### src/rtl/key_event_encoder.sv
// Key event encoder: turns debounced key levels into a queue of
// press/release events. Edges are detected per key, held as pending bits
// (with press/release pairs cancelling each other), serialized by fixed
// priority (releases first, lowest index first) and pushed into a small
// FIFO whose head is decoded to a one-hot key number.
module key_event_encoder #(
  parameter int DEPTH = 4,
  parameter int NKEYS = 17
) (
  input  logic             clock,
  input  logic             reset,
  input  logic [NKEYS-1:0] keys_in,
  input  logic             note_ack,
  output logic             note_ready,
  output logic [NKEYS-1:0] key_num,
  output logic             note_on,
  output logic [2:0]       count
);

  localparam int         PW      = (DEPTH > 1) ? $clog2(DEPTH) : 1;
  localparam logic [2:0] DEPTH_C = 3'(DEPTH);

  // Edge detection and pending-event state
  logic [NKEYS-1:0] prev_reg;
  logic [NKEYS-1:0] pend_press_reg;
  logic [NKEYS-1:0] pend_release_reg;
  logic [NKEYS-1:0] pend_press_next;
  logic [NKEYS-1:0] pend_release_next;
  logic [NKEYS-1:0] rise;
  logic [NKEYS-1:0] fall;

  // Selection of the event to push this cycle
  logic             sel_valid;
  logic             sel_press;
  logic [4:0]       sel_idx;
  logic [NKEYS-1:0] sel_onehot;
  logic [NKEYS-1:0] clr_press;
  logic [NKEYS-1:0] clr_release;
  logic [NKEYS-1:0] press_kept;
  logic [NKEYS-1:0] release_kept;

  // Event FIFO: each entry is {note_on, key index}
  logic [5:0]       mem [DEPTH];
  logic [PW-1:0]    rd_ptr_reg;
  logic [PW-1:0]    wr_ptr_reg;
  logic [2:0]       count_reg;
  logic [5:0]       head;
  logic             push;
  logic             pop;

  assign rise = keys_in & ~prev_reg;
  assign fall = ~keys_in & prev_reg;

  // Fixed-priority pick: scanning downwards lets the lowest index win, and the
  // release scan runs last so any pending release beats every pending press.
  always_comb begin
    sel_valid = 1'b0;
    sel_press = 1'b0;
    sel_idx   = 5'd0;
    for (int i = NKEYS - 1; i >= 0; i--) begin
      if (pend_press_reg[i]) begin
        sel_valid = 1'b1;
        sel_press = 1'b1;
        sel_idx   = 5'(i);
      end
    end
    for (int i = NKEYS - 1; i >= 0; i--) begin
      if (pend_release_reg[i]) begin
        sel_valid = 1'b1;
        sel_press = 1'b0;
        sel_idx   = 5'(i);
      end
    end
  end

  assign pop  = note_ready & note_ack;
  // A full FIFO still accepts a push when the head leaves on the same edge.
  assign push = sel_valid & ((count_reg < DEPTH_C) | pop);

  assign clr_press    = (push &  sel_press) ? sel_onehot : '0;
  assign clr_release  = (push & ~sel_press) ? sel_onehot : '0;
  // Only bits that were already pending are cleared by a push, so bits set
  // by this cycle's edges become selectable on the next cycle.
  assign press_kept   = pend_press_reg & ~clr_press;
  assign release_kept = pend_release_reg & ~clr_release;

  // Per-key pending update. The push clear is applied first, so an edge
  // arriving while its opposite event is being pushed becomes a new event
  // instead of cancelling one that is already in the FIFO.
  generate
    for (genvar gi = 0; gi < NKEYS; gi++) begin : g_key
      assign sel_onehot[gi] = (sel_idx == 5'(gi));
      assign pend_press_next[gi] = rise[gi] ? ~release_kept[gi] :
                                   fall[gi] ? 1'b0 : press_kept[gi];
      assign pend_release_next[gi] = fall[gi] ? ~press_kept[gi] :
                                     rise[gi] ? 1'b0 : release_kept[gi];
      assign key_num[gi] = note_ready & (head[4:0] == 5'(gi));
    end
  endgenerate

  // Key history, pending bits, FIFO pointers and occupancy
  always_ff @(posedge clock or posedge reset) begin
    if (reset) begin
      prev_reg         <= '0;
      pend_press_reg   <= '0;
      pend_release_reg <= '0;
      rd_ptr_reg       <= '0;
      wr_ptr_reg       <= '0;
      count_reg        <= 3'd0;
    end else begin
      prev_reg         <= keys_in;
      pend_press_reg   <= pend_press_next;
      pend_release_reg <= pend_release_next;
      if (push) begin
        wr_ptr_reg <= wr_ptr_reg + PW'(1);
      end
      if (pop) begin
        rd_ptr_reg <= rd_ptr_reg + PW'(1);
      end
      case ({push, pop})
        2'b10:   count_reg <= count_reg + 3'd1;
        2'b01:   count_reg <= count_reg - 3'd1;
        default: count_reg <= count_reg;
      endcase
    end
  end

  // FIFO storage write; contents need no reset because the head is gated by occupancy
  always_ff @(posedge clock) begin
    if (push) begin
      mem[wr_ptr_reg] <= {sel_press, sel_idx};
    end
  end

  assign head       = mem[rd_ptr_reg];
  assign note_ready = (count_reg != 3'd0);
  assign note_on    = note_ready & head[5];
  assign count      = count_reg;

endmodule
### config.mk
export PLATFORM = asap7
export DESIGN_NAME = key_event_encoder
export DESIGN_NICKNAME = d
export VERILOG_FILES = /design/src/rtl/key_event_encoder.sv
export SDC_FILE = /design/constraint.sdc
export NUM_CORES = 1
export LEC_CHECK = 0
export ABC_AREA = 1
export BUFFER_PORTS_ARGS = -buffer_cell BUFx2_ASAP7_75t_R
export CORE_MARGIN = 1
export CORE_UTILIZATION = 43
export CORNER = BC
export CTS_CLUSTER_DIAMETER = 10
export DETAILED_ROUTE_END_ITERATION = 12
export PLACE_DENSITY = 0.7
export SLEW_MARGIN = 10
export SYNTH_ARGS = -nofsm -noshare
export SYNTH_HDL_FRONTEND = slang
export SYNTH_SLANG_ARGS = --single-unit
export TNS_END_PERCENT = 20
### constraint.sdc
# times in ps, capacitances in fF
create_clock -name clock -period 700 [get_ports clock]
set_input_delay 70 -clock clock [delete_from_list [all_inputs] [get_ports clock]]
set_output_delay 70 -clock clock [all_outputs]
set_load 3 [all_outputs]
==> results of run 1 <==
-- kinds of logic (layout without fill, tap and decap cells) --
logic type      count (synthesis)  count (layout)  share of synthesized area
compound gates                142             142                     0.1957
xor+xnor                        5               5                    0.01038
buf+inv                       108             148                    0.07435
flops                          82              82                     0.3752
other cells                     1              58                  0.0005661
simple gates                  270             270                     0.3438
-- area by class of cell --
cell class	count	area, um^2
Multi-Input combinational cell	417	42.49
Inverter	90	3.980
Clock buffer	12	1.662
Tie cell	58	2.537
Fill cell	922	90.60
Timing Repair Buffer	42	3.076
Sequential cell	82	28.99
Tap cell	98	2.858
Clock inverter	4	0.2770
-- placed cells by master (no fill, tap or decap), types with 2 or more instances in the layout --
cell type	instances
NAND2x2	5
NOR2x1	101
NAND2x1	60
AO22x1	2
OA211x2	11
AND3x1	14
AND5x1	3
DFFHQNx1	24
INVx3	3
BUFx2	42
OR5x1	3
TIEHIx1	58
AND4x1	6
DFFASRHQNx1	58
NOR2x2	2
OR2x2	6
NAND3x1	17
INVx1	89
XOR2x2	5
AO21x1	49
AOI21x1	36
BUFx4	9
OA21x2	4
OR4x1	3
AND2x2	38
OAI21x1	37
NOR3x1	10
-- worst max-delay path by stage --
stage | slack [ps] | start | end | depth (start not counted)
floorplan | 378 | pend_press_reg[14] | pend_release_reg[5] | 16
global placement | 353 | pend_press_reg[13] | pend_release_reg[9] | 15
detailed placement | 345 | pend_press_reg[13] | pend_release_reg[13] | 15
CTS | 312 | rd_ptr_reg[1] | key_num[7] | 8
global route | 301 | rd_ptr_reg[1] | key_num[7] | 8
finish | 316 | rd_ptr_reg[1] | key_num[7] | 8
-- cells in the mapped netlist (5+ instances only) --
cell type,instances,area (um^2)
NOR2x1,101,8.835
INVx1,89,3.893
NAND2x1,60,5.249
DFFASRHQNx1,58,21.99
AO21x1,49,4.287
AND2x2,38,3.324
OAI21x1,37,4.316
AOI21x1,36,4.199
DFFHQNx1,24,6.998
NAND3x1,17,2.726
AND3x1,14,1.225
OA211x2,11,1.283
NOR3x1,10,1.604
BUFx2,9,0.6561
AND4x1,6,0.6124
OR2x2,6,0.5249
BUFx3,5,0.4374
NAND2x2,5,0.7290
XOR2x2,5,0.8019
-- per-layer routing --
metal | global-route usage | wire (um) | vias up
M3 | 0.1500 | 702 | 196
M4 | 0.01630 | 76 | 24
M5 | 0.02253 | 36 | 0
M2 | 0.1621 | 566 | 2865
M7 | 0 | 0 | -
M1 | - | - | 2080
M6 | 0 | 0 | 0
-- stage by stage --
step / hold slack (ps) / cell area, um^2
CTS: 17.72 / 85.86
detailed placement: 45.32 / 83.92
global route: 15.70 / 85.86
finish: 18.78 / 85.86
floorplan: 43.79 / 79.75
global placement: 44.99 / 83.92
-- report_power, final --
part | total (W) | leakage, nW | switching [W] | internal, W
clock | 0.000126 | 1.59 | 0.0000627 | 0.0000637
sequential | 0.000264 | 10.6 | 0.0000488 | 0.000215
combinational | 0.000393 | 30.6 | 0.000240 | 0.000153
==> results.json, run 1 <==
{
  "status": "finished, final reports clean",
  "synth.distinct_cells": 35,
  "cellPowerDensity_nw_per_um2": 9132,
  "placed_instance_count": 787,
  "fin_ws_ps": 316.2,
  "synth-async-reset-ratio": 0.7073,
  "clk_latency_ps": 49,
  "timing.final.setup_violations": 0,
  "floorplan.die.width_um": 15.40,
  "synthesis.instances": 608,
  "place.gp.congestion": 0.5561,
  "unrepaired_setup_endpoints_after_global_routing": "false",
  "synth.yosys.warnings": 1,
  "grt_max_degree": 59,
  "fin_total_pwr_w": 0.0007841,
  "num_antenna_cells": 0,
  "vdd_drop_max_mv": 1.995,
  "min_from": "keys_in[8]",
  "finish.net_count": 720,
  "drt_iter0_drc": 94,
  "critical_path.n_buffers_inverters": 3,
  "timing.hold.worst_endpoint": "prev_reg[8]",
  "max-cap-violations": 0,
  "power.static_leakage_nw": 42.78,
  "globalRouteTotalUtil": 0.07222,
  "cts_inserted_buffers": 9,
  "starting_density": 0.4378,
  "cp.arrival_ps": 314,
  "setup_total_negative_slack_ps": 0,
  "crit-reg2reg-capture": "pend_release_reg[13]",
  "crit_path_start_kind": "flop",
  "syn_std_cell_area_um2": 77.26,
  "fmax_mhz": 2606,
  "post_route_cells_drive_above_1_share": 0.1887,
  "cp_cell_sequence": "INVx1 -> NAND2x1 -> OA211x2 -> NOR2x1 -> INVx1 -> OR5x1 -> NOR2x1 -> BUFx2",
  "worst_ep_required_time_ps": 630,
  "antenna_violating_nets_post_route": 0,
  "drt_drc_violations_left": 0,
  "cts_setup_buffers": 0,
  "design.die.area_um2": 237.3,
  "first_pass_grt_wire_length_um": 2278,
  "min_period_over_period": 0.5482,
  "critical_path.max_stage_delay_ps": 70,
  "die_height_um": 15.40,
  "fin_hold_viols": 0,
  "htreeDepth": 3,
  "largest_register_ff_count": 24,
  "synth_seq_cells": 82,
  "final_period_minus_worst_setup_slack_ps": 383.8,
  "holdBufCountCts": 0,
  "synth_top_flop_cell": "DFFASRHQNx1",
  "detailedPlace.worstSlack_ps": 344.7,
  "hold_depth": 1,
  "global_route_total_overflow": 0,
  "synth.yosys.seq_area_share": 0.3752,
  "totalWireLength_um": 1382,
  "io_pins": 42,
  "worst_pin_slew_ps": 146.9,
  "timing.hold.worst.class": "input pin to flop",
  "timing.setup.critical_path_class": "flop to primary output",
  "clock-sinks": 82,
  "grt_pass1_vias": 4962,
  "worst_clock_skew_ps": 4.585,
  "regMostFlops": "mem",
  "rrSetupSlack_ps": 338,
  "layout.core_utilization": 0.4866,
  "routed-via-count": 5165,
  "cts_root_buffer": "BUFx4",
  "row_count": 49,
  "relative_area_change_from_synthesis_to_final_layout_pct": 11.13,
  "cts.repair.resized": 0,
  "maxSlewViolCount": 0,
  "wl_per_cell_um": 1.721,
  "worst_path_dominant_cell_family": "buffers and inverters",
  "drt-pass1-iter-count": 4,
  "max_slew_margin": 0.5409,
  "final-instance-count-excl-fill": 803,
  "crit_path_max_fanout": 16,
  "reg2reg_depth": 15,
  "timing.rr.start": "pend_press_reg[13]",
  "endpoint_kind": "primary output",
  "via_per_inst": 6.432,
  "mean_instance_size_in_the_synthesized_netlist_um2": 0.1271,
  "numPortBuffers": 41,
  "floorplan.core_area_um2": 176.5,
  "clock_tree_buffer_depth": 2,
  "timing.critical_path.slowest_stage_cell": "DFFASRHQNx1",
  "tritoncts_clock_tree": "built",
  "dpl.hpwl_um": 1087,
  "clk_pin_slew_worst_paths_ps": 21
}
(Power assumes the default switching activity.)
==> run 2, diff against run 1 <==
- clock period: 700 -> 355 ps (I/O delays scaled with it)
==> run 2 against run 1 <==
  * Core utilization up 2.0 points
  * Global-route usage rose by 0.56 points
  * Sequential power is 92% higher
  * Setup slack worse by 300 ps
  * Count of clock-buffer cells in the layout stayed put
  * Wire length rose by 5.6%
  * Clock power grew 100%
==> results.json, run 2 (synthesized netlist as in run 1, its figures left out) <==
{
  "status": "finished, final reports clean",
  "grt_pass1_vias": 5267,
  "netSwitchingPower_w": 0.0007041,
  "max_slew_margin": 0.4747,
  "final_period_minus_worst_setup_slack_ps": 342.9,
  "rrSetupSlack_ps": 12,
  "fmax_mhz": 2916,
  "drt_drc_violations_left": 0,
  "global_route_total_overflow": 0,
  "commonest_non_fill_non_tap_cell_in_the_layout": "NOR2x1",
  "min_period_over_period": 0.9660,
  "cts_inserted_buffers": 9,
  "fraction_of_power_consumed_by_sequential_logic": 0.321,
  "placed_instance_count": 797,
  "combinationalPowerShare": 0.519,
  "relative_area_change_from_synthesis_to_final_layout_pct": 15.66,
  "place.gp.congestion": 0.5708,
  "wl_m3_um": 756,
  "antenna_violating_nets_post_route": 0,
  "die_height_um": 15.40,
  "drt-pass1-iter-count": 3,
  "finish.net_count": 764,
  "post_route_cells_drive_above_1_share": 0.2350,
  "floorplan.die.width_um": 15.40,
  "filler_cell_count": 942,
  "worst_pin_slew_ps": 168.1,
  "dpl.hpwl_um": 1137,
  "tritoncts_clock_tree": "built",
  "max-cap-violations": 0,
  "crit_path_start_kind": "flop",
  "htreeDepth": 3,
  "clk_latency_ps": 49,
  "starting_density": 0.4378,
  "clock_power_share": 0.160,
  "grt_max_degree": 36,
  "cp_cell_sequence": "OAI21x1 -> AOI21x1 -> OAI21x1 -> AOI21x1 -> OAI21x1 -> AOI21x1 -> OAI21x1 -> AOI21x1 -> OAI21x1 -> AOI21x1 -> OAI21x1 -> AOI21x1 -> OAI21x1 -> AOI21x1 -> OAI21x1 -> AOI21x1 -> NAND3x1 -> NAND2x1 -> NAND2x1 -> NAND2x1",
  "worst_clock_skew_ps": 3.568,
  "routed-via-count": 5406,
  "layout.core_utilization": 0.5064,
  "num_antenna_cells": 0,
  "unrepaired_setup_endpoints_after_global_routing": "false",
  "timing.final.setup_violations": 0,
  "crit_path_max_fanout": 7,
  "regMostFlops": "mem",
  "setup_total_negative_slack_ps": 0,
  "worst_path_dominant_cell_family": "compound AO/OA/AOI/OAI gates",
  "most-common-layout-cells": "NOR2x1, INVx1, BUFx2",
  "timing.setup.critical_path_class": "flop to flop",
  "clock_tree_buffer_depth": 2,
  "critical_path.max_stage_delay_ps": 66,
  "wl_per_cell_um": 1.724,
  "numPortBuffers": 41,
  "fin_hold_viols": 0,
  "critical_path.n_buffers_inverters": 0,
  "row_count": 49,
  "worst_ep_required_time_ps": 390,
  "first_pass_grt_wire_length_um": 2435,
  "drt_iter0_drc": 136,
  "maxSlewViolCount": 0,
  "clock-sinks": 82,
  "via_per_inst": 6.383,
  "clk_pin_slew_worst_paths_ps": 20,
  "endpoint_kind": "flop",
  "cts_root_buffer": "BUFx4",
  "m2_routed_length_um": 558,
  "globalRouteTotalUtil": 0.07785,
  "io_pins": 42,
  "vdd_drop_max_mv": 4.678,
  "detailroute.wirelength.m4_um": 107,
  "cellPowerDensity_nw_per_um2": 17690,
  "worst_hold_slack_ps": 8.964,
  "swShare": 0.4454,
  "timing.critical_path.slowest_stage_cell": "DFFASRHQNx1",
  "p_int_w": 0.0008765,
  "max_used_layer": "M5",
  "totalWireLength_um": 1460,
  "power.static_leakage_nw": 45.25,
  "cp.arrival_ps": 378,
  "final-instance-count-excl-fill": 847,
  "design.die.area_um2": 237.3,
  "largest_register_ff_count": 24,
  "floorplan.core_area_um2": 176.5,
  "timing.hold.worst.class": "input pin to flop"
}
[run 2: changes by cell type in the layout (fill, tap and decap cells not counted)]
cell / before / now
BUFx2: 42 / 75
BUFx6f: 0 / 2
BUFx4f: 0 / 1
BUFx3: 1 / 9
INVx2: 1 / 0
INVx1: 89 / 90
[run 2: path summary, 6_finish.rpt]
path / depth (start not counted) / to / start
setup reg to reg: 20 / pend_press_reg[4] / pend_press_reg[13]
hold / removal: 3 / prev_reg[11] / keys_in[11]
hold reg to reg: 2 / mem[3][4] / mem[3][4]
setup / recovery: 20 / pend_press_reg[4] / pend_press_reg[13]
min in group asynchronous: 2 / count[0] / reset
max in group asynchronous: 3 / prev_reg[6] / reset
[run 2: worst min-delay path, cell delays in order]
cell   delay, ps
BUFx2         10
BUFx2         13
BUFx2         13
[run 2: per-stage QoR]
stage	power, W	worst slack [ps]	cell area (um^2)
floorplan	0.001227	32.58	79.75
global placement	0.001317	25.63	84.91
detailed placement	0.001330	18.41	84.91
CTS	0.001586	14.35	89.36
global route	0.001636	0.2129	89.36
finish	0.001581	12.06	89.36
[run 2: timing repair]
| action | CTS | global route |
|---|---|---|
| setup buffers | 0 | 0 |
| hold endpoints to repair | 17 | 0 |
| hold buffers | 34 | 0 |
| gates resized for setup | 0 | 0 |
[run 2: layout make-up]
class | count | area, um^2 | share of cell area
well taps | 98 | 2.858 | 0.03198
inverters | 90 | 3.980 | 0.04454
repair buffers | 86 | 6.546 | 0.07326
flip-flops and latches | 82 | 28.99 | 0.3244
clock buffers | 12 | 1.706 | 0.01909
multi-input cells | 417 | 42.49 | 0.4754
clock inverters | 4 | 0.2624 | 0.002937
tie cells | 58 | 2.537 | 0.02839
[run 2: layer usage]
| layer | vias to the layer above | track usage |
|---|---|---|
| M1 | 2168 | - |
| M2 | 2962 | 0.1681 |
| M3 | 243 | 0.1653 |
| M4 | 33 | 0.02087 |
| M5 | 0 | 0.02355 |
| M6 | 0 | 0 |
| M7 | - | 0 |
[run 2: power groups by stage]
stage / Clock, W / Sequential (W) / Combinational, W
3_5_place_dp: 0 / 0.000518 / 0.000812
6_report: 0.000253 / 0.000507 / 0.000821
4_1_cts: 0.000255 / 0.000507 / 0.000823
3_3_place_gp: 0 / 0.000516 / 0.000800
2_1_floorplan: 0 / 0.000495 / 0.000732
5_1_grt: 0.000265 / 0.000512 / 0.000859
==> run 3, diff against run 2 <==
- RECOVER_POWER: not set -> 50
==> run 3 against run 2 <==
  * First-iteration DRC count grew 7.4%
  * Clock power barely moved
  * Global-route usage stayed put
  * Highest routed layer unchanged
==> results.json, run 3 (synthesized netlist as in run 1, its figures left out) <==
{
  "critical_path.max_stage_delay_ps": 66,
  "fraction_of_power_consumed_by_sequential_logic": 0.321,
  "wl_per_cell_um": 1.720,
  "starting_density": 0.4378,
  "timing.final.setup_violations": 0,
  "commonest_non_fill_non_tap_cell_in_the_layout": "NOR2x1",
  "postLayoutCellArea_um2": 89.29,
  "relative_area_change_from_synthesis_to_final_layout_pct": 15.57,
  "holdBufCountCts": 34,
  "die_height_um": 15.40,
  "timing.hold.worst.class": "input pin to flop",
  "clk_pin_slew_worst_paths_ps": 19,
  "fmax_mhz": 2916,
  "timing.setup.critical_path_class": "flop to flop",
  "grt_max_degree": 36,
  "cts_inserted_buffers": 9,
  "critical_path.n_buffers_inverters": 0,
  "filler_cell_count": 944,
  "cp_cell_sequence": "OAI21x1 -> AOI21x1 -> OAI21x1 -> AOI21x1 -> OAI21x1 -> AOI21x1 -> OAI21x1 -> AOI21x1 -> OAI21x1 -> AOI21x1 -> OAI21x1 -> AOI21x1 -> OAI21x1 -> AOI21x1 -> OAI21x1 -> AOI21x1 -> NAND3x1 -> NAND2x1 -> NAND2x1 -> NAND2x1",
  "numPortBuffers": 41,
  "first_pass_grt_wire_length_um": 2435,
  "cts_root_buffer": "BUFx4",
  "cellPowerDensity_nw_per_um2": 17690,
  "timing.critical_path.slowest_stage_cell": "DFFASRHQNx1",
  "floorplan.core_area_um2": 176.5,
  "drt_drc_violations_left": 0,
  "dpl-instance-area_um2": 84.91,
  "netSwitchingPower_w": 0.0007036,
  "max_slew_margin": 0.4905,
  "worst_ep_required_time_ps": 390,
  "p_int_w": 0.0008762,
  "finish.net_count": 764,
  "regMostFlops": "mem",
  "largest_register_ff_count": 24,
  "design.die.area_um2": 237.3,
  "place.gp.congestion": 0.5708,
  "crit_path_start_kind": "flop",
  "num_antenna_cells": 0,
  "post_route_cells_drive_above_1_share": 0.2350,
  "drt-pass1-iter-count": 3,
  "global_route_total_overflow": 0,
  "worst_pin_slew_ps": 163.1,
  "vdd_drop_max_mv": 4.672,
  "io_pins": 42,
  "totalWireLength_um": 1457,
  "routed-via-count": 5429,
  "setup_total_negative_slack_ps": 0,
  "via_per_inst": 6.410,
  "max-cap-violations": 0,
  "globalRouteTotalUtil": 0.07785,
  "floorplan.die.width_um": 15.40,
  "endpoint_kind": "flop",
  "cts.repair.resized": 0,
  "antenna_violating_nets_post_route": 0,
  "worst_path_dominant_cell_family": "compound AO/OA/AOI/OAI gates",
  "swShare": 0.4454,
  "worst_clock_skew_ps": 3.225,
  "most-common-layout-cells": "NOR2x1, INVx1, BUFx2",
  "dpl.hpwl_um": 1137,
  "crit_path_max_fanout": 7,
  "tritoncts_clock_tree": "built",
  "status": "finished, final reports clean",
  "combinationalPowerShare": 0.519,
  "clk_latency_ps": 49,
  "clock-sinks": 82,
  "drt_iter0_drc": 146,
  "clock_power_share": 0.160,
  "maxSlewViolCount": 0,
  "clock_tree_buffer_depth": 2,
  "unrepaired_setup_endpoints_after_global_routing": "false",
  "row_count": 49,
  "power.static_leakage_nw": 45.17,
  "fin_hold_viols": 0,
  "cp.arrival_ps": 378,
  "final_period_minus_worst_setup_slack_ps": 342.9,
  "htreeDepth": 3,
  "min_period_over_period": 0.9659,
  "grt_pass1_vias": 5267,
  "cts_setup_buffers": 0
}
-- run 3: power groups by stage --
stage	registers, W	logic [W]	clock network (W)
after global routing	0.000512	0.000859	0.000265
final	0.000507	0.000821	0.000252
after CTS	0.000507	0.000823	0.000255
after floorplan	0.000495	0.000732	0
after detailed placement	0.000518	0.000812	0
after global placement	0.000516	0.000800	0
-- run 3: cell type report --
cell class	count	area, um^2	area share
clock inverter	4	0.2624	0.002939
tap	98	2.858	0.03201
multi-input combinational	417	42.49	0.4758
sequential	82	28.99	0.3246
inverter	90	3.980	0.04458
timing repair buffer	86	6.474	0.07250
clock buffer	12	1.706	0.01911
tie	58	2.537	0.02841
-- run 3: worst min-delay path, cell delays in order --
cell and delay, ps:
BUFx2 10, BUFx2 14, BUFx2 13
-- run 3: per-stage QoR --
stage               hold WS, ps  instances    util  setup WS, ps  power (W)
finish                    9.758        847  0.5060         12.11   0.001580
CTS                       7.324        847  0.5064         14.35   0.001586
floorplan                 25.53        665       -         32.58   0.001227
global placement          38.38        797  0.4812         25.63   0.001317
detailed placement        38.49        797  0.4812         18.41   0.001330
global route              6.659        847  0.5060        0.2129   0.001636
-- run 3: worst paths after layout --
| kind | startpoint | end | slack (ps) | cells after the start |
|---|---|---|---|---|
| worst min-delay path | keys_in[11] | prev_reg[11] | 10 | 3 |
| worst max-delay path | pend_press_reg[13] | pend_press_reg[4] | 12 | 20 |
| max in group asynchronous | reset | prev_reg[6] | 223 | 3 |
| worst max register to register | pend_press_reg[13] | pend_press_reg[4] | 12 | 20 |
| min in group asynchronous | reset | count[0] | 23 | 2 |
| worst min register to register | mem[3][4] | mem[3][4] | 46 | 2 |
-- run 3: metal layers --
metal  GRT usage  wire [um]
M2        0.1681        557
M3        0.1653        755
M4       0.02087        107
M5       0.02355         36
M6             0          0
M7             0          0
